This run uses the IHP SG13G2 PDK with a modified .lib file. The gates' delay, capacitance and power values were changed, so the results differ from those of the original IHP SG13G2. The other PDK files (.lef, .gds, wire RC) are unchanged.

==> config.mk <==
export PLATFORM = ihp-sg13g2
export DESIGN_NAME = cpu_run_ctrl
export DESIGN_NICKNAME = d
export VERILOG_FILES = /design/src/rtl/cpu_run_pkg.sv /design/src/rtl/cpu_run_ctrl_counter.sv /design/src/rtl/cpu_run_ctrl.sv
export SDC_FILE = /design/constraint.sdc
export NUM_CORES = 1
export LEC_CHECK = 0
export BUFFER_PORTS_ARGS = -buffer_cell sg13g2_buf_2
export CAP_MARGIN = 40
export CELL_PAD_IN_SITES_DETAIL_PLACEMENT = 1
export CELL_PAD_IN_SITES_GLOBAL_PLACEMENT = 1
export CORE_MARGIN = 24
export CORE_UTILIZATION = 39
export CTS_BUF_LIST = sg13g2_buf_16
export CTS_CLUSTER_DIAMETER = 80
export CTS_CLUSTER_SIZE = 4
export DETAILED_ROUTE_END_ITERATION = 10
export HOLD_SLACK_MARGIN = 0.15
export LIB_FILES = /design/modified/sg13g2_stdcell_typ_1p20V_25C.lib
export PLACE_DENSITY_LB_ADDON = 0.1
export SYNTH_ARGS = -nofsm -noshare
export SYNTH_HDL_FRONTEND = slang
export SYNTH_HIERARCHICAL = 1
export SYNTH_SLANG_ARGS = --single-unit
==> constraint.sdc <==
create_clock -name clk -period 1.9 [get_ports clk]
set_input_delay 0.38 -clock clk [delete_from_list [all_inputs] [get_ports clk]]
set_output_delay 0.38 -clock clk [all_outputs]
set_load 0.02 [all_outputs]
==> src/rtl/cpu_run_pkg.sv <==
// Shared definitions for the MIPS run controller: state encoding and default parameters.
package cpu_run_pkg;

    typedef enum logic [1:0] {
        ST_IDLE = 2'd0,
        ST_RUN  = 2'd1,
        ST_DONE = 2'd2
    } run_state_t;

    localparam logic [31:0] DEF_HALT_ADDR  = 32'h0000_00FC;
    localparam int          DEF_MAX_CYCLES = 1024;
    localparam int          DEF_IMEM_AW    = 6;
    localparam int          DEF_CNT_W      = 16;

endpackage

==> src/rtl/cpu_run_ctrl_counter.sv <==
// RUN-cycle counter with synchronous clear, enable and a terminal-count flag
// that fires on the last permitted RUN cycle.
module run_cycle_counter #(
    parameter int CNT_W      = 16,
    parameter int MAX_CYCLES = 1024
) (
    input  logic             clk,
    input  logic             i_rst,
    input  logic             i_clr,
    input  logic             i_en,
    output logic [CNT_W-1:0] o_count,
    output logic             o_tc
);

    localparam logic [CNT_W-1:0] LP_MAX  = CNT_W'(MAX_CYCLES);
    localparam logic [CNT_W-1:0] LP_LAST = CNT_W'(MAX_CYCLES - 1);

    logic [CNT_W-1:0] r_count;

    // Holds at MAX_CYCLES so the count can never wrap back to a small value.
    always_ff @(posedge clk or posedge i_rst) begin
        if (i_rst) begin
            r_count <= '0;
        end else if (i_clr) begin
            r_count <= '0;
        end else if (i_en && (r_count != LP_MAX)) begin
            r_count <= r_count + 1'b1;
        end
    end

    assign o_count = r_count;
    assign o_tc    = (r_count == LP_LAST);

endmodule

==> src/rtl/cpu_run_ctrl.sv <==
// Run controller: loads instruction memory while the core is held in reset,
// runs it until a halt-mailbox store or the cycle limit, and keeps the result.
module cpu_run_ctrl
    import cpu_run_pkg::*;
#(
    parameter int          IMEM_AW    = DEF_IMEM_AW,
    parameter logic [31:0] HALT_ADDR  = DEF_HALT_ADDR,
    parameter int          MAX_CYCLES = DEF_MAX_CYCLES,
    parameter int          CNT_W      = DEF_CNT_W
) (
    input  logic               clk,
    input  logic               reset,
    input  logic               start,
    input  logic               load_valid,
    output logic               load_ready,
    input  logic [IMEM_AW-1:0] load_addr,
    input  logic [31:0]        load_data,
    output logic               imem_we,
    output logic [IMEM_AW-1:0] imem_wa,
    output logic [31:0]        imem_wd,
    output logic               cpu_reset,
    input  logic               memwrite,
    input  logic [31:0]        dataadr,
    input  logic [31:0]        writedata,
    output logic               busy,
    output logic               done,
    output logic               timeout,
    output logic [31:0]        result,
    output logic [CNT_W-1:0]   cycles
);

    run_state_t          r_state;
    logic                r_imem_we;
    logic [IMEM_AW-1:0]  r_imem_wa;
    logic [31:0]         r_imem_wd;
    logic                r_cpu_reset;
    logic                r_busy;
    logic                r_done;
    logic                r_timeout;
    logic [31:0]         r_result;

    logic w_stopped;
    logic w_start;
    logic w_accept;
    logic w_running;
    logic w_halt;
    logic w_tc;

    assign w_stopped  = (r_state == ST_IDLE) || (r_state == ST_DONE);
    assign w_start    = w_stopped && start;
    // start wins over a same-cycle load beat by withdrawing ready.
    assign load_ready = w_stopped && !start;
    assign w_accept   = load_valid && load_ready;
    assign w_running  = (r_state == ST_RUN);
    assign w_halt     = w_running && memwrite && (dataadr == HALT_ADDR);

    run_cycle_counter #(
        .CNT_W      (CNT_W),
        .MAX_CYCLES (MAX_CYCLES)
    ) u_counter (
        .clk     (clk),
        .i_rst   (reset),
        .i_clr   (w_start),
        .i_en    (w_running),
        .o_count (cycles),
        .o_tc    (w_tc)
    );

    always_ff @(posedge clk or posedge reset) begin
        if (reset) begin
            r_state     <= ST_IDLE;
            r_imem_we   <= 1'b0;
            r_imem_wa   <= '0;
            r_imem_wd   <= '0;
            r_cpu_reset <= 1'b1;
            r_busy      <= 1'b0;
            r_done      <= 1'b0;
            r_timeout   <= 1'b0;
            r_result    <= '0;
        end else begin
            r_imem_we <= w_accept;
            if (w_accept) begin
                r_imem_wa <= load_addr;
                r_imem_wd <= load_data;
            end
            case (r_state)
                ST_IDLE, ST_DONE: begin
                    if (w_start) begin
                        r_state     <= ST_RUN;
                        r_cpu_reset <= 1'b0;
                        r_busy      <= 1'b1;
                        r_done      <= 1'b0;
                        r_timeout   <= 1'b0;
                        r_result    <= '0;
                    end else if (w_accept) begin
                        r_state   <= ST_IDLE;
                        r_done    <= 1'b0;
                        r_timeout <= 1'b0;
                        r_result  <= '0;
                    end
                end
                ST_RUN: begin
                    if (w_halt) begin
                        r_state     <= ST_DONE;
                        r_result    <= writedata;
                        r_done      <= 1'b1;
                        r_cpu_reset <= 1'b1;
                        r_busy      <= 1'b0;
                    end else if (w_tc) begin
                        r_state     <= ST_DONE;
                        r_timeout   <= 1'b1;
                        r_cpu_reset <= 1'b1;
                        r_busy      <= 1'b0;
                    end
                end
                default: begin
                    r_state     <= ST_IDLE;
                    r_cpu_reset <= 1'b1;
                    r_busy      <= 1'b0;
                end
            endcase
        end
    end

    assign imem_we   = r_imem_we;
    assign imem_wa   = r_imem_wa;
    assign imem_wd   = r_imem_wd;
    assign cpu_reset = r_cpu_reset;
    assign busy      = r_busy;
    assign done      = r_done;
    assign timeout   = r_timeout;
    assign result    = r_result;

endmodule
==> ihp-sg13g2_excerpts/config.mk <==
# Excerpt of ihp-sg13g2/config.mk
# The design's config.mk overrides what is set with ?=.
export DONT_USE_CELLS += \
sg13g2_lgcp_1 \
sg13g2_sighold \
sg13g2_slgcp_1 \
sg13g2_dfrbp_2
export MIN_ROUTING_LAYER    ?= Metal2
export MAX_ROUTING_LAYER    ?= Metal5
==> ihp-sg13g2_excerpts/tech.lef <==
# Excerpt of ihp-sg13g2/lef/sg13g2_tech.lef
LAYER Metal1
  TYPE ROUTING ;
  DIRECTION HORIZONTAL ;
  PITCH 0.42 ;
  WIDTH 0.16 ;
END Metal1
LAYER Metal2
  TYPE ROUTING ;
  DIRECTION VERTICAL ;
  PITCH 0.48 ;
  WIDTH 0.20 ;
END Metal2
LAYER Metal3
  TYPE ROUTING ;
  DIRECTION HORIZONTAL ;
  PITCH 0.42 ;
  WIDTH 0.20 ;
END Metal3
LAYER Metal4
  TYPE ROUTING ;
  DIRECTION VERTICAL ;
  PITCH 0.48 ;
  WIDTH 0.20 ;
END Metal4
LAYER Metal5
  TYPE ROUTING ;
  DIRECTION HORIZONTAL ;
  PITCH 0.42 ;
  WIDTH 0.20 ;
END Metal5
# Excerpt of ihp-sg13g2/lef/sg13g2_stdcell.lef
SITE CoreSite
  CLASS CORE ;
  SIZE 0.48 BY 3.78 ;
END CoreSite
==> ihp-sg13g2_excerpts/setRC.tcl <==
# Excerpt of ihp-sg13g2/setRC.tcl
# kohm/um and pF/um, for estimates until the routed wires are extracted.
set_layer_rc -layer Metal2 -resistance 2.53519E-03 -capacitance 1.69121E-04
set_layer_rc -layer Metal3 -resistance 1.54329E-03 -capacitance 1.82832E-04
set_layer_rc -layer Metal4 -resistance 6.31424E-04 -capacitance 1.66454E-04
set_layer_rc -layer Metal5 -resistance 6.84051E-04 -capacitance 8.57431E-05
set_wire_rc -signal -resistance 2.07259E-03 -capacitance 1.73072E-04
set_wire_rc -clock -resistance 2.48603E-03 -capacitance 1.44812E-04
==> ihp-sg13g2_excerpts/modified/cells.lib <==
/* modified .lib: these are not the original PDK's values */
/* An excerpt, not the whole library; the values are the modified ones that the flow read. Cells:
   for some kinds of gate, the type with the most total area after synthesis of the first run. Some
   cells of the worst setup path after layout of the first run are included. Some of that path's
   arcs have their delay table, with only the index points near the path's slews and loads. Where
   several tables fit an arc's edges, the slowest sets its delay; tables that set no delay on this
   path are left out. The other tables are samples, cut to their first index points. Other cells,
   attributes and tables are omitted. */
/* /design/modified/sg13g2_stdcell_typ_1p20V_25C.lib (modified) */
library (sg13g2_stdcell_typ_1p20V_25C) {
  delay_model : table_lookup;
  capacitive_load_unit (1,pf);
  leakage_power_unit : "1pW";
  time_unit : "1ns";
  voltage_unit : "1V";
  nom_voltage : 1.2;
  power_lut_template (POWER_7x7ds1) {
    variable_1 : input_transition_time;
    variable_2 : total_output_net_capacitance;
  }
  lu_table_template (TIMING_DELAY_7x7ds1) {
    variable_1 : input_net_transition;
    variable_2 : total_output_net_capacitance;
  }
  power_lut_template (passive_POWER_7x1ds1) {
    variable_1 : input_transition_time;
  }
  cell (sg13g2_a21oi_1) {
    area : 9.072;
    cell_leakage_power : 236.967;
    pin (Y) {
      direction : "output";
      function : "!((A1*A2)+B1)";
      max_capacitance : 0.3;
      timing () {
        related_pin : "A1";
        timing_sense : negative_unate;
        timing_type : combinational;
        cell_rise (TIMING_DELAY_7x7ds1) {
          index_1 ("0.0186, 0.0966");
          index_2 ("0.001, 0.0234, 0.039");
          values ( \
            "0.0328371, 0.125092, 0.188115", \
            "0.0508535, 0.147813, 0.211133" \
          );
        }
      }
    }
    pin (A1) {
      direction : "input";
      capacitance : 0.00289336;
      rise_capacitance : 0.00286648;
      fall_capacitance : 0.00292024;
    }
    pin (A2) {
      direction : "input";
      capacitance : 0.00292751;
      rise_capacitance : 0.00297199;
      fall_capacitance : 0.00288303;
    }
    pin (B1) {
      direction : "input";
      capacitance : 0.00276316;
      rise_capacitance : 0.00283085;
      fall_capacitance : 0.00269548;
    }
  }
  cell (sg13g2_and2_1) {
    area : 9.072;
    cell_leakage_power : 189.902;
    pin (X) {
      direction : "output";
      function : "(A*B)";
      max_capacitance : 0.3;
      timing () {
        related_pin : "A";
        timing_sense : positive_unate;
        timing_type : combinational;
        cell_rise (TIMING_DELAY_7x7ds1) {
          index_1 ("0.0186, 0.0966");
          index_2 ("0.001, 0.0234");
          values ( \
            "0.0596677, 0.121574", \
            "0.0886385, 0.151421" \
          );
        }
      }
      internal_power () {
        related_pin : "B";
        rise_power (POWER_7x7ds1) {
          index_1 ("0.0186, 0.0966");
          index_2 ("0.001, 0.0234");
          values ( \
            "0.00794628, 0.00835555", \
            "0.00769558, 0.00806195" \
          );
        }
      }
    }
    pin (A) {
      direction : "input";
      capacitance : 0.0032799;
      rise_capacitance : 0.00328224;
      fall_capacitance : 0.00327755;
    }
    pin (B) {
      direction : "input";
      capacitance : 0.00327159;
      rise_capacitance : 0.00334045;
      fall_capacitance : 0.00320273;
    }
  }
  cell (sg13g2_buf_16) {
    area : 45.36;
    cell_leakage_power : 1814.86;
    pin (X) {
      direction : "output";
      function : "A";
      max_capacitance : 4.8;
    }
    pin (A) {
      direction : "input";
      capacitance : 0.0172204;
      rise_capacitance : 0.0175092;
      fall_capacitance : 0.0169316;
    }
  }
  cell (sg13g2_buf_2) {
    area : 9.072;
    pin (X) {
      direction : "output";
      function : "A";
      max_capacitance : 0.6;
      timing () {
        related_pin : "A";
        timing_sense : positive_unate;
        timing_type : combinational;
        cell_fall (TIMING_DELAY_7x7ds1) {
          index_1 ("0.0186, 0.0966, 0.174");
          index_2 ("0.001, 0.0468");
          values ( \
            "0.0494486, 0.0992801", \
            "0.0788362, 0.129721", \
            "0.0981574, 0.150585" \
          );
        }
      }
    }
    pin (A) {
      direction : "input";
      capacitance : 0.00264545;
      rise_capacitance : 0.00268963;
      fall_capacitance : 0.00260128;
    }
  }
  cell (sg13g2_dfrbpq_1) {
    area : 48.9888;
    cell_leakage_power : 1015.93;
    pin (Q) {
      direction : "output";
      function : "IQ";
      max_capacitance : 0.3;
      timing () {
        related_pin : "CLK";
        timing_sense : non_unate;
        timing_type : rising_edge;
        cell_rise (TIMING_DELAY_7x7ds1) {
          index_1 ("0.0186, 0.0966, 0.174");
          index_2 ("0.001, 0.0234");
          values ( \
            "0.101603, 0.144011", \
            "0.126024, 0.168806", \
            "0.142709, 0.185413" \
          );
        }
      }
    }
    pin (CLK) {
      direction : "input";
      capacitance : 0.00326822;
      rise_capacitance : 0.00350383;
      fall_capacitance : 0.00299334;
      internal_power () {
        rise_power (passive_POWER_7x1ds1) {
          index_1 ("0.0186, 0.0966, 0.174");
          values ( \
            "0.0118201, 0.0114067, 0.011435" \
          );
        }
      }
    }
    pin (D) {
      direction : "input";
      capacitance : 0.00167515;
      rise_capacitance : 0.00166325;
      fall_capacitance : 0.00168707;
    }
    pin (RESET_B) {
      direction : "input";
      capacitance : 0.00600226;
      rise_capacitance : 0.00601398;
      fall_capacitance : 0.00599249;
    }
    ff (IQ,IQN) {
      clear : "RESET_B'";
      clocked_on : "CLK";
      next_state : "D";
    }
  }
  cell (sg13g2_inv_1) {
    area : 5.4432;
    cell_leakage_power : 99.5451;
    pin (Y) {
      direction : "output";
      function : "!(A)";
      max_capacitance : 0.3;
      timing () {
        related_pin : "A";
        timing_sense : negative_unate;
        timing_type : combinational;
        cell_rise (TIMING_DELAY_7x7ds1) {
          index_1 ("0.0186, 0.0966");
          index_2 ("0.001, 0.0234, 0.039");
          values ( \
            "0.0150122, 0.0619747, 0.09354", \
            "0.0290784, 0.0929867, 0.12581" \
          );
        }
      }
    }
    pin (A) {
      direction : "input";
      capacitance : 0.00341227;
      rise_capacitance : 0.00347385;
      fall_capacitance : 0.00335069;
    }
  }
  cell (sg13g2_mux2_1) {
    area : 18.144;
    cell_leakage_power : 354.728;
    pin (X) {
      direction : "output";
      function : "(!S*A0)+(S*A1)";
      max_capacitance : 0.3;
      internal_power () {
        related_pin : "S";
        rise_power (POWER_7x7ds1) {
          index_1 ("0.0186, 0.0966");
          index_2 ("0.001, 0.0234, 0.039");
          values ( \
            "0.00916754, 0.00955194, 0.00957972", \
            "0.00907528, 0.0094402, 0.00949918" \
          );
        }
      }
    }
    pin (A0) {
      direction : "input";
      capacitance : 0.00289177;
      rise_capacitance : 0.00293593;
      fall_capacitance : 0.0028476;
    }
    pin (A1) {
      direction : "input";
      capacitance : 0.00299999;
      rise_capacitance : 0.00304398;
      fall_capacitance : 0.00295601;
    }
    pin (S) {
      direction : "input";
      capacitance : 0.00525232;
      rise_capacitance : 0.00530045;
      fall_capacitance : 0.00520419;
    }
  }
  cell (sg13g2_mux2_2) {
    area : 19.9584;
    pin (X) {
      direction : "output";
      function : "(!S*A0)+(S*A1)";
      max_capacitance : 0.6;
      timing () {
        related_pin : "S";
        timing_sense : positive_unate;
        timing_type : combinational;
        when : "(!A0 * A1)";
        cell_fall (TIMING_DELAY_7x7ds1) {
          index_1 ("0.0186, 0.0966, 0.174");
          index_2 ("0.001, 0.0468");
          values ( \
            "0.0711475, 0.114454", \
            "0.088429, 0.131732", \
            "0.10174, 0.145622" \
          );
        }
      }
    }
    pin (A0) {
      direction : "input";
      capacitance : 0.00288296;
      rise_capacitance : 0.00292401;
      fall_capacitance : 0.0028419;
    }
    pin (A1) {
      direction : "input";
      capacitance : 0.00299028;
      rise_capacitance : 0.00303148;
      fall_capacitance : 0.00294909;
    }
    pin (S) {
      direction : "input";
      capacitance : 0.00524387;
      rise_capacitance : 0.00529214;
      fall_capacitance : 0.00519558;
    }
  }
  cell (sg13g2_nand4_1) {
    area : 10.8864;
    cell_leakage_power : 90.6561;
    pin (Y) {
      direction : "output";
      function : "!(A*B*C*D)";
      max_capacitance : 0.3;
      timing () {
        related_pin : "D";
        timing_sense : negative_unate;
        timing_type : combinational;
        cell_fall (TIMING_DELAY_7x7ds1) {
          index_1 ("0.0186, 0.0966");
          index_2 ("0.001, 0.0234, 0.039");
          values ( \
            "0.0481147, 0.151316, 0.222395", \
            "0.0631005, 0.168191, 0.239479" \
          );
        }
      }
    }
    pin (A) {
      direction : "input";
      capacitance : 0.00289974;
      rise_capacitance : 0.00293149;
      fall_capacitance : 0.00286798;
    }
    pin (B) {
      direction : "input";
      capacitance : 0.00304044;
      rise_capacitance : 0.00313805;
      fall_capacitance : 0.00294283;
    }
    pin (C) {
      direction : "input";
      capacitance : 0.00305936;
      rise_capacitance : 0.0031698;
      fall_capacitance : 0.00294892;
    }
    pin (D) {
      direction : "input";
      capacitance : 0.00302933;
      rise_capacitance : 0.00315248;
      fall_capacitance : 0.00290619;
    }
  }
  cell (sg13g2_nor2_1) {
    area : 7.2576;
    cell_leakage_power : 101.167;
    pin (Y) {
      direction : "output";
      function : "!(A+B)";
      max_capacitance : 0.3;
    }
    pin (A) {
      direction : "input";
      capacitance : 0.00398329;
      rise_capacitance : 0.00394596;
      fall_capacitance : 0.00402063;
    }
    pin (B) {
      direction : "input";
      capacitance : 0.00382397;
      rise_capacitance : 0.00392053;
      fall_capacitance : 0.0037274;
    }
  }
  cell (sg13g2_nor4_2) {
    area : 21.7728;
    pin (Y) {
      direction : "output";
      function : "!(A+B+C+D)";
      max_capacitance : 0.6;
      timing () {
        related_pin : "A";
        timing_sense : negative_unate;
        timing_type : combinational;
        cell_rise (TIMING_DELAY_7x7ds1) {
          index_1 ("0.0186, 0.0966, 0.174");
          index_2 ("0.001, 0.0468");
          values ( \
            "0.0767308, 0.266419", \
            "0.0942954, 0.284363", \
            "0.105787, 0.297841" \
          );
        }
      }
    }
    pin (A) {
      direction : "input";
      capacitance : 0.00754413;
      rise_capacitance : 0.00745698;
      fall_capacitance : 0.00763127;
    }
    pin (B) {
      direction : "input";
      capacitance : 0.00748948;
      rise_capacitance : 0.00746675;
      fall_capacitance : 0.0075122;
    }
    pin (C) {
      direction : "input";
      capacitance : 0.0074304;
      rise_capacitance : 0.0074672;
      fall_capacitance : 0.0073936;
    }
    pin (D) {
      direction : "input";
      capacitance : 0.0072495;
      rise_capacitance : 0.00749147;
      fall_capacitance : 0.00700753;
    }
  }
  cell (sg13g2_o21ai_1) {
    area : 9.072;
    cell_leakage_power : 145.636;
    pin (Y) {
      direction : "output";
      function : "!((A1+A2)*B1)";
      max_capacitance : 0.3;
      timing () {
        related_pin : "A1";
        timing_sense : negative_unate;
        timing_type : combinational;
        cell_rise (TIMING_DELAY_7x7ds1) {
          index_1 ("0.0186, 0.0966");
          index_2 ("0.001, 0.0234, 0.039");
          values ( \
            "0.0394365, 0.13194, 0.195281", \
            "0.0562555, 0.151059, 0.214566" \
          );
        }
      }
    }
    pin (A1) {
      direction : "input";
      capacitance : 0.00313554;
      rise_capacitance : 0.00322169;
      fall_capacitance : 0.0030494;
    }
    pin (A2) {
      direction : "input";
      capacitance : 0.00310676;
      rise_capacitance : 0.00328061;
      fall_capacitance : 0.0029329;
    }
    pin (B1) {
      direction : "input";
      capacitance : 0.00298496;
      rise_capacitance : 0.00306865;
      fall_capacitance : 0.00290127;
    }
  }
  cell (sg13g2_or3_1) {
    area : 12.7008;
    cell_leakage_power : 157.281;
    pin (X) {
      direction : "output";
      function : "(A+B+C)";
      max_capacitance : 0.3;
    }
    pin (A) {
      direction : "input";
      capacitance : 0.00290554;
      rise_capacitance : 0.00291739;
      fall_capacitance : 0.0028937;
    }
    pin (B) {
      direction : "input";
      capacitance : 0.00283095;
      rise_capacitance : 0.00287211;
      fall_capacitance : 0.00278979;
    }
    pin (C) {
      direction : "input";
      capacitance : 0.00269145;
      rise_capacitance : 0.00279932;
      fall_capacitance : 0.00258359;
    }
  }
  cell (sg13g2_or4_1) {
    area : 14.5152;
    pin (X) {
      direction : "output";
      function : "(A+B+C+D)";
      max_capacitance : 0.3;
      timing () {
        related_pin : "A";
        timing_sense : positive_unate;
        timing_type : combinational;
        cell_fall (TIMING_DELAY_7x7ds1) {
          index_1 ("0.0186, 0.0966");
          index_2 ("0.039, 0.0648");
          values ( \
            "0.33636, 0.402991", \
            "0.365125, 0.43121" \
          );
        }
      }
    }
    pin (A) {
      direction : "input";
      capacitance : 0.00289839;
      rise_capacitance : 0.00291314;
      fall_capacitance : 0.00288364;
    }
    pin (B) {
      direction : "input";
      capacitance : 0.00279681;
      rise_capacitance : 0.00283612;
      fall_capacitance : 0.00275751;
    }
    pin (C) {
      direction : "input";
      capacitance : 0.00276012;
      rise_capacitance : 0.00281721;
      fall_capacitance : 0.00270303;
    }
    pin (D) {
      direction : "input";
      capacitance : 0.00266816;
      rise_capacitance : 0.00278496;
      fall_capacitance : 0.00255137;
    }
  }
  cell (sg13g2_xnor2_1) {
    area : 14.5152;
    cell_leakage_power : 206.453;
    pin (Y) {
      direction : "output";
      function : "!(A^B)";
      max_capacitance : 0.3;
      timing () {
        related_pin : "A";
        timing_sense : non_unate;
        timing_type : combinational;
        cell_rise (TIMING_DELAY_7x7ds1) {
          index_1 ("0.0186, 0.0966, 0.174");
          index_2 ("0.001, 0.0234");
          values ( \
            "0.0571159, 0.195736", \
            "0.0860347, 0.229512", \
            "0.104, 0.258685" \
          );
        }
      }
    }
    pin (A) {
      direction : "input";
      capacitance : 0.00736454;
      rise_capacitance : 0.00740802;
      fall_capacitance : 0.00732107;
    }
    pin (B) {
      direction : "input";
      capacitance : 0.00666569;
      rise_capacitance : 0.00669359;
      fall_capacitance : 0.00663778;
    }
  }
}
The following results are with the modified .lib, not the original.
* Yosys cells after proc, flatten, opt, wreduce, memory -nomap -nowiden
Index checks and enable logic that the tools add are counted.
** Cells by class
- Add/subtract/negate cells :: 1
- Equality and inequality tests :: 11
- Multiplexer cells :: 25
- Reduce and logical (&&, ||, !) cells :: 16
** Operator list (number)
- $mux 32 :: 3
- $pmux 32 s2 :: 1
- $eq 32x8->1 const B :: 1
- $mux 16 :: 2
- $add 16x1->16 const B :: 1
- $eq 16x10->1 const B :: 1
- $ne 16x11->1 const B :: 1
- $mux 1 :: 10
- $mux 2 :: 4
- $pmux 1 s2 :: 4
- $logic_and 1x1->1 :: 6
- $ne 2x2->1 const B :: 3
- $pmux 2 s2 :: 1
- $reduce_and 2->1 :: 2
- $reduce_and 4->1 :: 1
- $reduce_bool 2->1 :: 2
- $ne 3x2->1 const B :: 1
- $ne 3x3->1 const B :: 1
- $reduce_and 3->1 :: 1
- $eq 2x1->1 const B :: 1
- $eq 2x2->1 const B :: 1
- $logic_not 2->1 :: 1
- $ne 2x1->1 const B :: 1
- $reduce_or 2->1 :: 1
- other kinds (2) :: 2
** Word-level totals
- Register bits :: 93
- Input port bits :: 107
- Output and inout port bits :: 92
- Word-level logic and storage cells :: 63

* Depth between registers and ports, before layout
Gate-level depths: netlist of the first run.
- Depth in word-level cells :: 7
- Depth in mapped cells :: 7
- Depth with buffers taken out :: 5

* By module
Netlist of the first run, hierarchy kept.
** Modules (own cells, without submodules)
- cpu_run_ctrl :: times used 1, cells an instance 267, area each 6266.9 µm², seq. area each 3772.1 µm²
- run_cycle_counter :: times used 1, cells an instance 99, area each 1634.8 µm², seq. area each 783.8 µm²

* Least setup slack after synthesis of the first run
OpenSTA, ideal clock, no wires.
- Kind :: input to register
- Start point :: in dataadr[16]
- End point :: reg r_state[0]
- Library setup time :: 76 ps
- Arrival :: 1013 ps
- Data required time :: 1824 ps
- Slack :: 811 ps
- Cell stages on the path :: 6
- Buffers on the path :: 2
- Path through :: nor4_2 nand4_1 or4_1 buf_8 buf_16 a21o_1
** On the way
- Word-level cells in the longest chain between the ends :: 4
- Elaborated cells between the ends (all ways) :: 6
- Those cells by class :: eq/ne: 2; mux: 2; reduce/logical: 2
** Ends and longest elaborated chain
- start: declaration :: RTL line cpu_run_ctrl.sv:23 : input logic [31:0] dataadr,
- $eq 32x8->1 * :: RTL line cpu_run_ctrl.sv:55 : assign w_halt = w_running && memwrite && (dataadr == HALT_ADDR);
- $logic_and 1x1->1 * :: RTL line cpu_run_ctrl.sv:55
- $mux 2 or $ne 3x3->1 (tied branches)
- $pmux 2 s2 or $reduce_and 2->1 (tied branches)
- end signal: assignment :: RTL line cpu_run_ctrl.sv:89 : r_state <= ST_RUN;
- end signal: assignment :: RTL line cpu_run_ctrl.sv:104 : r_state <= ST_DONE;
- end signal: assignment :: RTL line cpu_run_ctrl.sv:110 : r_state <= ST_DONE;
- end: declaration :: RTL line cpu_run_ctrl.sv:32 : run_state_t r_state;
Mark *: on every way between the ends. The rest lies on a longest branch, timed or not.
A chain may end at the register's enable or synchronous reset.

* Worst setup path after layout of the first run
- Start point :: in dataadr[16]
- End point :: reg r_result[27], in the netlist result[27]
** On the way
- Word-level cells in the longest chain between the ends :: 4
** Ends and longest elaborated chain
- $eq 32x8->1 :: RTL line cpu_run_ctrl.sv:55
- $logic_and 1x1->1 :: RTL line cpu_run_ctrl.sv:55
- $ne 2x2->1 (no line)
- $reduce_and 3->1 (no line)
- end signal: assignment :: RTL line cpu_run_ctrl.sv:105 : r_result <= writedata;
- end: declaration :: RTL line cpu_run_ctrl.sv:40 : logic [31:0] r_result;
Every way passes these cells.

* Cells and area after synthesis of the first run, for the excerpt's cell types
** Cells by type
- dfrbpq_1 :: number 93, total area 4556.0 µm²
- mux2_1 :: number 68, total area 1233.8 µm²
- and2_1 :: number 67, total area 607.8 µm²
- buf_16 :: number 3, total area 136.1 µm²
- nor2_1 :: number 17, total area 123.4 µm²
- mux2_2 :: number 5, total area 99.8 µm²
- o21ai_1 :: number 10, total area 90.7 µm²
- nand4_1 :: number 7, total area 76.2 µm²
- xnor2_1 :: number 5, total area 72.6 µm²
- or3_1 :: number 5, total area 63.5 µm²
- a21oi_1 :: number 6, total area 54.4 µm²
- inv_1 :: number 9, total area 49.0 µm²
- nor4_2 :: number 2, total area 43.5 µm²
- or4_1 :: number 1, total area 14.5 µm²
- types not in the excerpt (15) :: number 68, total area 680.4 µm²
- total :: number 366, total area 7901.7 µm²

* Cell delays on the worst setup path of the routed design of the first run
With extracted wires. A load is pins plus wire; the timer also models wire resistance, so a delay can differ from the table's value at that load.
** Start of the path
- Kind :: input to register
- Arrival at the input port :: 0.3800 ns
** Arcs
- buf_2 :: timing arc A to X, edges fall to fall, wire delay to the input 0.0001 ns, input transition 0.0001 ns, fanout 1, output load 0.0084 pF, cell delay 0.0505 ns, output arrival 0.4305 ns
- nor4_2 :: timing arc A to Y, edges fall to rise, wire delay to the input 0.0000 ns, input transition 0.0203 ns, fanout 1, output load 0.0046 pF, cell delay 0.0922 ns, output arrival 0.5227 ns
- nand4_1 :: timing arc D to Y, edges rise to fall, wire delay to the input 0.0000 ns, input transition 0.0693 ns, fanout 2, output load 0.0087 pF, cell delay 0.0936 ns, output arrival 0.6164 ns
- or4_1 :: timing arc A to X, edges fall to fall, wire delay to the input 0.0001 ns, input transition 0.0741 ns, fanout 7, output load 0.0401 pF, cell delay 0.3590 ns, output arrival 0.9754 ns
- buf_1 :: timing arc A to X, edges fall to fall, wire delay to the input 0.0009 ns, input transition 0.1610 ns, fanout 8, output load 0.0533 pF, cell delay 0.1833 ns, output arrival 1.1596 ns
- mux2_2 :: timing arc S to X, edges fall to fall, wire delay to the input 0.0003 ns, input transition 0.1374 ns, fanout 1, output load 0.0038 pF, cell delay 0.0981 ns, output arrival 1.2580 ns
** At the end point
- Arrival :: 1.2581 ns
- Data required time :: 1.9889 ns
- Slack :: 0.7309 ns

The following results are with the modified .lib, not the original.
==> metrics.csv, run 1 <==
stage,metric,value,unit
run_status,status,"finished, violations left",
run_status,violated checks,max-fanout violations,
global_route,vias in the first global route,3815,
logic_synthesis,area share of the largest cell type after synthesis,57.7,%
logic_synthesis,most frequently used cell type in the post-synthesis netlist,sg13g2_dfrbpq_1,
floorplan,area of the core region,19900,µm²
worst_setup_path,largest incremental delay on the critical path,0.36,ns
logic_synthesis,mapped cell area,7900,µm²
logic_synthesis,mean cell area of the mapped netlist,21.6,µm²
worst_setup_path,sort of element at the start of the critical path,input port,
global_route,total global routing overflow,0,
placement,DP HPWL,16400,µm
cts,clock-pin slew on the worst setup and hold paths,0.02,ns
routing,remaining number of nets flagged by the antenna check after routing,0,
final_layout,Synth-to-Final Area Change,32.6,%
timing,share of the cycle needed by the critical path after routing,61.5,%
floorplan,total die area,36200,µm²
routing,wire length on Metal2,10100,µm
logic_synthesis,number of instances in the synthesized netlist,366,
logic_synthesis,leading area contributor after synthesis,sg13g2_dfrbpq_1,
worst_setup_path,worst endpoint required time,1.99,ns
worst_setup_path,crit-path max FO,8,
timing,final setup violation count,0,
timing,worst-case clock skew,0.0110,ns
cts,H-tree depth,4,
timing,final hold viol count,0,
global_route,number of antenna violations at the first check in global routing,0,
worst_setup_path,count of cells along the worst register-to-register path,7,
logic_synthesis,area share of and/or/nand/nor cells after synthesis,17.4,%
timing,Highest Clock Rate,855,MHz
routing,length of routed Metal3 wiring,9780,µm
logic_synthesis,Syn. warnings,4,
logic_synthesis,register bit count reported by yosys,93,
final_layout,fin util,52.7,%
timing,slew at the pin closest to its max-slew limit,0.219,ns
timing,final sum of negative setup slack,0,ns
floorplan,total number of tap cells,0,
timing,max-fanout violation count,1,
floorplan,number of ports placed on the die boundary,199,
worst_setup_path,critical-path cell list,buf_2 > nor4_2 > nand4_1 > or4_1 > buf_1 > mux2_2,
pwr,Cell Pwr Density,601,nW/µm²
routing,via count,3348,
routing,drt first pass iters,4,
placement,Post-Place Cells,584,
timing,clock period minus final worst setup slack,1.17,ns
worst_setup_path,WS Path Type,input port to flop,
final_layout,ratio of cells with drive above 1 in the final layout,36.9,%
pwr,peak supply drop,6230,µV
logic_synthesis,parity-gate share of the synthesized area counting xor and xnor cells,1.65,%
timing,RSZ-0062 raised after global routing,false,
worst_setup_path,arrival time reported for the critical path endpoint,1.26,ns
worst_setup_path,Reg2Reg Setup Slack,0.78,ns
cts,"buffers from clock root to sink, at most",2,
cts,clock network latency to the later pin of the worst-skew pair,0.17,ns
routing,wire length after detailed routing,19900,µm
worst_setup_path,Critical-path top delay cell,sg13g2_or4_1,
floorplan,horizontal die dimension,190,µm
placement,standard cell area after detailed placement,9690,µm²
logic_synthesis,fraction of synthesized area in multiplexers,16.9,%
placement,count of input and output buffers,198,
logic_synthesis,biggest area contributors in the synthesized netlist,"sg13g2_dfrbpq_1 58%, sg13g2_mux2_1 16%, sg13g2_and2_1 7.7%",
final_layout,final non-filler cell total,604,
min_path,cell depth of the worst hold path,2,
worst_setup_path,category of the worst setup path capture point,flop,
min_path,worst hold endpoint,timeout,
global_route,pin count of the biggest net entering global routing,17,
final_layout,final cell area excluding filler cells,10500,µm²
cts,clock buffer count from CTS,17,
cts,number of setup buffers added after CTS,0,
logic_synthesis,most used standard cells in the synthesized netlist,"93 x sg13g2_dfrbpq_1, 68 x sg13g2_mux2_1, 67 x sg13g2_and2_1, 17 x sg13g2_nor2_1, 14 x sg13g2_buf_1",
worst_setup_path,R2R Path Start,r_state[0],
global_route,first-pass GRT wire length,29500,µm
routing,DRC violation count after routing,0,
pwr,post-layout total power,6.29,mW
worst_setup_path,capture instance of the worst register-to-register path,u_counter/o_count[6],
min_path,class of the tightest hold or removal check,flop to flop,
logic_synthesis,fraction of the mapped netlist area in compound gates,2.00,%
logic_synthesis,dominant combinational cell family by area after synthesis,simple AND/OR/NAND/NOR gates,
global_route,global-route usage over all layers,7.34,%
logic_synthesis,portion of the post-synthesis area used by sequential elements,57.7,%
min_path,hold path startpoint,timeout,
cts,clock sink count,93,
final_layout,# nets final,710,
timing,final count of pins violating max slew,0,
final_layout,n_diodes,0,
routing,First DRT Iteration DRCs,162,
cts,hold bufs inserted after CTS,0,
logic_synthesis,Mapped Nets,473,
cts,clock tree from TritonCTS,built,
routing,average wire per cell in the routed design,33.0,µm
routing,amount of wire on Metal4 after detailed routing,52,µm
floorplan,DIE HEIGHT,190,µm
routing,vias per std cell,5.54,
placement,Final Wtd Congestion,0.601,
floorplan,Core Rows,37,
cts,buffer type at the clock tree root,sg13g2_buf_16,
timing,Max transition margin,91.3,%
logic_synthesis,commonest register cell after synthesis,sg13g2_dfrbpq_1,
run,max capacitance violation total,0,
cts,post-cts sizing count,0,
logic_synthesis,count of cell types in the netlist,29,
pwr,Pleak,920,nW
floorplan,Initial Util,39.8,%
## layer usage
layer   global-route usage (%)  part of all wire (%)  up-vias
Metal5                       0                     0        -
Metal4                  0.0123                  0.26        0
Metal3                    12.6                    49        9
Metal2                    17.2                    51     1531
Metal1                       -                     -     1808
## cells by family (layout without fill, tap and decap cells)
family,count (synthesis),after routing
AOI/OAI and AO/OA,17,17
buffers and inverters,29,267
DFF,93,93
and+or+nand+nor,145,145
muxes,73,73
xor gates and xnor gates,9,9
## through the flow
step,setup slack (ns),hold slack (ns)
4_1_cts,0.731,0.177
5_1_grt,0.664,0.186
2_1_floorplan,0.304,0.178
6_report,0.731,0.174
3_3_place_gp,0.557,0.170
3_5_place_dp,0.546,0.174
## where the power goes
group / internal (mW) / switching (mW)
clock: 0.910 / 0.626
sequential: 3.46 / 0.205
combinational: 0.448 / 0.642
## registers in the layout, indices dropped and copies added, names as in the netlist
register and count:
busy 1, cpu_reset 1, done 1, imem_wa 6
imem_wd 32, imem_we 1, r_state 2, result 32
timeout 1, u_counter/o_count 16
## critical path, delay by kind of cell
kind / cells / cell delay [ns]
mux: 1 / 0.10
simple gates: 3 / 0.54
buf+inv: 2 / 0.23
## cell type report
cell class	count	area, µm²
clock buffers	17	771
multi-input cells	244	3000
repair buffers	238	2090
inverters	9	49.0
flip-flops and latches	93	4560
clock inverters	3	16.3
fillers	1279	9390
## worst max path at each step
stage	slack, ns	depth (start not counted)	from	end
5_1_grt	0.66	6	dataadr[16]	r_state[0]
6_report	0.73	6	dataadr[16]	result[27]
3_3_place_gp	0.56	6	dataadr[16]	result[27]
2_1_floorplan	0.30	1	reset	busy
4_1_cts	0.73	6	dataadr[16]	result[27]
3_5_place_dp	0.55	6	dataadr[16]	result[27]
## placed cells by master, fill, tap and decap left out, drive strengths merged
master	count
or2	1
nand3b	3
a21o	1
xor2	4
nor3	4
and2	67
nor4	11
mux2	73
or4	2
and4	2
nand2b	1
a21oi	6
dfrbpq	93
inv	12
nand3	8
o21ai	10
buf	255
xnor2	5
nand4	7
or3	5
nor2b	8
nor2	17
nand2	9
No activity file was read; power rests on OpenSTA's default activity.
==> inputs of run 2 (changes only) <==
- CORE_UTILIZATION: 39 -> 35
- clock period: 1.9 -> 0.97 ns (I/O delays scaled with it)
The following results are with the modified .lib, not the original.
==> run 2 against run 1 <==
Die area rose by 8.5%. Largest cell class unchanged. Worst setup slack got worse by 0.64 ns. Sequential power rose by 94%. Non-clock buffer count rose by 55. Power rose by 98%. The flow still finishes with violations (max-fanout violations). Cell count rose by 9.1%.
==> metrics.csv, run 2 (same netlist as run 1, synthesis figures left out) <==
stage,metric,value,unit
worst_setup_path,worst endpoint required time,1.06,ns
floorplan,area of the core region,22100,µm²
cts,clock network latency to the later pin of the worst-skew pair,0.18,ns
worst_setup_path,critical-path cell list,nor2b_2 > buf_4 > and4_1 > nand4_1 > or3_1 > a21oi_1,
floorplan,Core Rows,39,
min_path,class of the tightest hold or removal check,input port to flop,
timing,Highest Clock Rate,1140,MHz
global_route,number of antenna violations at the first check in global routing,0,
cts,buffer type at the clock tree root,sg13g2_buf_16,
run_status,violated checks,max-fanout violations,
placement,Final Wtd Congestion,0.624,
worst_setup_path,Critical-path top delay cell,sg13g2_and4_1,
cts,clock buffer count from CTS,17,
floorplan,total number of tap cells,0,
global_route,pin count of the biggest net entering global routing,17,
placement,count of input and output buffers,198,
global_route,vias in the first global route,4115,
timing,share of the cycle needed by the critical path after routing,90.8,%
pwr,Cell Pwr Density,1100,nW/µm²
cts,clock sink count,93,
final_layout,"leading cell type in the layout, fill and taps excluded",sg13g2_buf_2,
final_layout,Sequential Area,4560,µm²
timing,clock period minus final worst setup slack,0.881,ns
timing,slew at the pin closest to its max-slew limit,0.219,ns
run_status,status,"finished, violations left",
final_layout,final cell area excluding filler cells,11300,µm²
pwr,peak supply drop,8200,µV
worst_setup_path,category of the worst setup path capture point,flop,
final_layout,ratio of cells with drive above 1 in the final layout,37.9,%
final_layout,"top library cells by usage in the layout, fill and taps aside","213 x sg13g2_buf_2, 93 x sg13g2_dfrbpq_1, 68 x sg13g2_mux2_1",
placement,DP HPWL,17000,µm
timing,final hold viol count,0,
global_route,global-route usage over all layers,7.39,%
routing,wire length after detailed routing,21400,µm
worst_setup_path,WS Path Type,flop to flop,
final_layout,fillers,1419,
timing,max-fanout violation count,1,
routing,average wire per cell in the routed design,32.5,µm
timing,final count of pins violating max slew,0,
timing,RSZ-0062 raised after global routing,true,
pwr,Pleak,1070,nW
final_layout,# nets final,765,
routing,remaining number of nets flagged by the antenna check after routing,0,
placement,Post-Place Cells,604,
timing,final sum of negative setup slack,0,ns
global_route,total global routing overflow,0,
worst_setup_path,largest incremental delay on the critical path,0.16,ns
timing,Max transition margin,91.3,%
worst_setup_path,sort of element at the start of the critical path,flop,
timing,final setup violation count,0,
cts,H-tree depth,4,
routing,vias per std cell,5.50,
routing,drt first pass iters,4,
global_route,first-pass GRT wire length,31900,µm
final_layout,Synth-to-Final Area Change,43.2,%
timing,worst-case clock skew,0.00947,ns
floorplan,total die area,39300,µm²
cts,"buffers from clock root to sink, at most",2,
worst_setup_path,crit-path max FO,5,
final_layout,total area of multi-input combinational cells,3000,µm²
placement,standard cell area after detailed placement,9950,µm²
routing,via count,3626,
floorplan,Initial Util,35.7,%
final_layout,n_diodes,0,
floorplan,horizontal die dimension,198,µm
floorplan,number of ports placed on the die boundary,199,
routing,DRC violation count after routing,0,
cts,clock-pin slew on the worst setup and hold paths,0.02,ns
floorplan,DIE HEIGHT,198,µm
routing,First DRT Iteration DRCs,144,
run,max capacitance violation total,0,
final_layout,fin util,51.1,%
final_layout,final non-filler cell total,659,
worst_setup_path,arrival time reported for the critical path endpoint,0.97,ns
cts,clock tree from TritonCTS,built,
==> run 2: cell count changes in the layout (fill, tap and decap cells not counted) <==
cell	before	now
sg13g2_buf_1	40	36
sg13g2_buf_2	198	213
sg13g2_buf_4	0	7
sg13g2_buf_8	0	3
sg13g2_dlygate4sd3_1	0	34
sg13g2_inv_1	12	11
sg13g2_inv_2	0	1
sg13g2_nor2b_1	8	7
sg13g2_nor2b_2	0	1
==> run 2: where the power goes <==
group          internal (mW)  switching (mW)  total, mW
sequential              6.78           0.328       7.11
clock                   1.78            1.24       3.02
combinational          0.968            1.37       2.34
total                   9.53            2.93       12.5
==> run 2: timing repair <==
item                       in CTS  in global routing
setup endpoints to repair       0                 42
setup buffers                   0                  1
hold buffers                   34                  0
hold endpoints to repair       34                  0
gates resized for setup         0                  4
==> run 2: area by class of cell <==
type,count,area share [%]
Clock inverter,3,0.144
Clock buffer,17,6.81
Multi-Input combinational cell,244,26.5
Sequential cell,93,40.3
Inverter,9,0.449
Timing Repair Buffer,293,25.8
==> run 2: final timing paths <==
path / cells after the start / to / slack [ns] / start
setup / recovery: 6 / u_counter/o_count[14] / 0.09 / r_state[0]
setup reg to reg: 6 / u_counter/o_count[14] / 0.09 / r_state[0]
hold reg to reg: 2 / timeout / 0.18 / timeout
min in group asynchronous: 2 / u_counter/o_count[0] / 0.20 / reset
max in group asynchronous: 4 / imem_wd[21] / 0.45 / reset
hold / removal: 2 / imem_wd[17] / 0.16 / load_data[17]
==> run 2: critical path: cells and delay by family (launching register included) <==
family	cells	cell delay (ns)
flops	1	0.14
simple gates	4	0.52
buf+inv	1	0.09
compound gates	1	0.05
==> run 2: through the flow <==
stage | power [mW] | setup slack [ns] | hold slack [ns]
2_1_floorplan | 8.41 | 0.0281 | 0.178
3_3_place_gp | 9.38 | -0.00775 | 0.173
3_5_place_dp | 9.43 | -0.0140 | 0.180
4_1_cts | 12.6 | 0.0386 | 0.150
5_1_grt | 13.0 | -0.0103 | 0.162
6_report | 12.5 | 0.0894 | 0.159
==> run 2: layer usage <==
metal	vias to the layer above	wire length (µm)	track usage (%)	part of all wire (%)
Metal1	1919	-	-	-
Metal2	1684	11300	17.9	53
Metal3	23	9990	12.2	47
Metal4	0	104	0	0.49
Metal5	-	0	0	0
==> inputs of run 3 (changes only) <==
- CORE_ASPECT_RATIO: default -> 0.9
- CORE_UTILIZATION: 35 -> 39
- clock period: 0.97 -> 0.99 ns (I/O delays scaled with it)
The following results are with the modified .lib, not the original.
==> run 3 against run 2 <==
The flow still finishes with violations (max-fanout violations). Core utilization up 5.7 points. Highest routed layer is now Metal5. Clock power about the same. Power decreased by 1.4%. Largest power group unchanged. Die area shrank 7.8%. Global-route usage up 0.67 points. Wire length is 2.8% higher. Critical path depth did not move. Via count is 0.55% lower. Fmax fell by 3.8%. Flip-flop and latch count unchanged.
==> metrics.csv, run 3 (same netlist as run 1, synthesis figures left out) <==
stage,metric,value,unit
worst_setup_path,capture instance of the worst register-to-register path,u_counter/o_count[6],
timing,slew at the pin closest to its max-slew limit,0.262,ns
floorplan,total die area,36200,µm²
timing,clock period minus final worst setup slack,0.915,ns
worst_setup_path,count of cells along the worst register-to-register path,6,
global_route,vias in the first global route,4094,
floorplan,horizontal die dimension,198,µm
floorplan,number of ports placed on the die boundary,199,
timing,final hold viol count,0,
routing,remaining number of nets flagged by the antenna check after routing,0,
timing,RSZ-0062 raised after global routing,false,
worst_setup_path,worst endpoint required time,1.08,ns
routing,wire length after detailed routing,22000,µm
global_route,number of antenna violations at the first check in global routing,0,
run_status,violated checks,max-fanout violations,
cts,clock sink count,93,
pwr,Pleak,854,nW
routing,length of routed Metal3 wiring,10400,µm
cts,H-tree depth,4,
final_layout,n_diodes,0,
timing,final setup violation count,0,
routing,drt first pass iters,6,
worst_setup_path,total buffers and inverters traversed by the critical path,1,
final_layout,Synth-to-Final Area Change,42.3,%
worst_setup_path,largest incremental delay on the critical path,0.22,ns
worst_setup_path,Reg2Reg Setup Slack,0.08,ns
floorplan,area of the core region,19800,µm²
timing,share of the cycle needed by the critical path after routing,92.4,%
placement,count of input and output buffers,198,
cts,number of setup buffers added after CTS,0,
pwr,internal power consumption,9.33,mW
timing,final count of pins violating max slew,0,
min_path,class of the tightest hold or removal check,input port to flop,
placement,pre-CTS setup slack,-0.0159,ns
pwr,Net Sw Frac,24.1,%
placement,standard cell area after detailed placement,9870,µm²
routing,First DRT Iteration DRCs,170,
timing,Max transition margin,89.6,%
cts,"buffers from clock root to sink, at most",2,
routing,DRC violation count after routing,0,
global_route,total global routing overflow,0,
floorplan,DIE HEIGHT,183,µm
worst_setup_path,worst setup path end,u_counter/o_count[6],
cts,clock tree from TritonCTS,built,
routing,via count,3606,
global_route,global-route usage over all layers,8.07,%
worst_setup_path,number of cells on the critical path,6,
global_route,pin count of the biggest net entering global routing,17,
worst_setup_path,CP startpoint,r_state[0],
cts,clock network latency to the later pin of the worst-skew pair,0.17,ns
worst_setup_path,kind of cell adding the most delay to the critical path,simple AND/OR/NAND/NOR gates,
final_layout,ratio of cells with drive above 1 in the final layout,37.5,%
worst_setup_path,crit-path max FO,8,
timing,worst setup slack after layout,0.0751,ns
routing,vias per std cell,5.51,
pwr,net load switching power,2.96,mW
timing,worst-case clock skew,0.0130,ns
routing,average wire per cell in the routed design,33.7,µm
pwr,post-layout total power,12.3,mW
worst_setup_path,category of the worst setup path capture point,flop,
timing,final sum of negative setup slack,0,ns
final_layout,final cell area excluding filler cells,11200,µm²
pwr,peak supply drop,34800,µV
placement,Final Wtd Congestion,0.616,
timing,Fin Hold WS,0.163,ns
pwr,part of the total power dissipated in sequential elements,56.9,%
worst_setup_path,arrival time reported for the critical path endpoint,1.00,ns
worst_setup_path,Critical-path top delay cell,sg13g2_and4_1,
cts,hold bufs inserted after CTS,36,
cts,clock buffer count from CTS,17,
placement,DP HPWL,16700,µm
pwr,Cell Pwr Density,1090,nW/µm²
timing,Highest Clock Rate,1090,MHz
floorplan,total number of tap cells,0,
floorplan,Initial Util,39.9,%
worst_setup_path,WS Path Type,flop to flop,
run,max capacitance violation total,0,
cts,clock-pin slew on the worst setup and hold paths,0.02,ns
worst_setup_path,sort of element at the start of the critical path,flop,
routing,wire length on Metal2,11400,µm
pwr,combinational power share,18.8,%
cts,post-cts sizing count,0,
timing,max-fanout violation count,1,
floorplan,Core Rows,35,
routing,amount of wire on Metal4 after detailed routing,185,µm
run_status,status,"finished, violations left",
final_layout,# nets final,760,
worst_setup_path,R2R Path Start,r_state[0],
final_layout,"top library cells by usage in the layout, fill and taps aside","213 x sg13g2_buf_2, 93 x sg13g2_dfrbpq_1, 68 x sg13g2_mux2_1",
global_route,first-pass GRT wire length,32100,µm
cts,buffer type at the clock tree root,sg13g2_buf_16,
final_layout,"leading cell type in the layout, fill and taps excluded",sg13g2_buf_2,
pwr,clock share of power,24.3,%
worst_setup_path,critical-path cell list,nor2b_1 > buf_1 > and4_1 > nand4_1 > xor2_1 > nor2_1,
==> run 3: cell types whose count changed in the layout (fill, tap and decap cells not counted) <==
cell,before,now
sg13g2_buf_1,36,33
sg13g2_buf_4,7,5
sg13g2_buf_8,3,1
sg13g2_dlygate4sd3_1,34,36
sg13g2_nor2b_1,7,8
sg13g2_nor2b_2,1,0
==> run 3: worst reg2reg max path, stage by stage, from the launching register on <==
cell and delay, ns:
sg13g2_dfrbpq_1 0.14, sg13g2_nor2b_1 0.08, sg13g2_buf_1 0.15, sg13g2_and4_1 0.22
sg13g2_nand4_1 0.09, sg13g2_xor2_1 0.12, sg13g2_nor2_1 0.04
==> run 3: how the worst min path moves through the flow <==
stage / cells past startpoint / startpoint / slack [ns] / endpoint
2_1_floorplan: 2 / cpu_reset / 0.18 / cpu_reset
3_3_place_gp: 2 / timeout / 0.17 / timeout
3_5_place_dp: 2 / timeout / 0.17 / timeout
4_1_cts: 2 / load_data[24] / 0.16 / imem_wd[24]
5_1_grt: 3 / writedata[11] / 0.17 / result[11]
6_report: 2 / load_data[24] / 0.16 / imem_wd[24]
==> run 3: layer usage <==
metal | vias up | global-route usage (%) | share of wire [%]
Metal1 | 1910 | - | -
Metal2 | 1650 | 19.5 | 52
Metal3 | 42 | 13.4 | 47
Metal4 | 4 | 0 | 0.84
Metal5 | - | 0 | 0.086
==> run 3: final cells by class <==
type                            instances  area (µm²)
Clock buffer                           17         771
Clock inverter                          3        16.3
Fill cell                            1234        8570
Inverter                                9        50.8
Multi-Input combinational cell        244        3000
Sequential cell                        93        4560
Timing Repair Buffer                  288        2860
==> run 3: through the flow <==
stage	cells	utilization [%]
after floorplan	366	-
after global placement	598	49.8
after detailed placement	598	49.8
after CTS	654	56.8
after global routing	654	56.8
final	654	56.8
==> run 3: power groups by stage <==
stage | Sequential, mW | Combinational, mW | Clock, mW
after global routing | 7.07 | 2.52 | 3.18
after CTS | 6.97 | 2.31 | 3.04
final | 7.00 | 2.31 | 2.99
after global placement | 6.97 | 2.20 | 0
after floorplan | 7.44 | 0.799 | 0
after detailed placement | 7.00 | 2.22 | 0
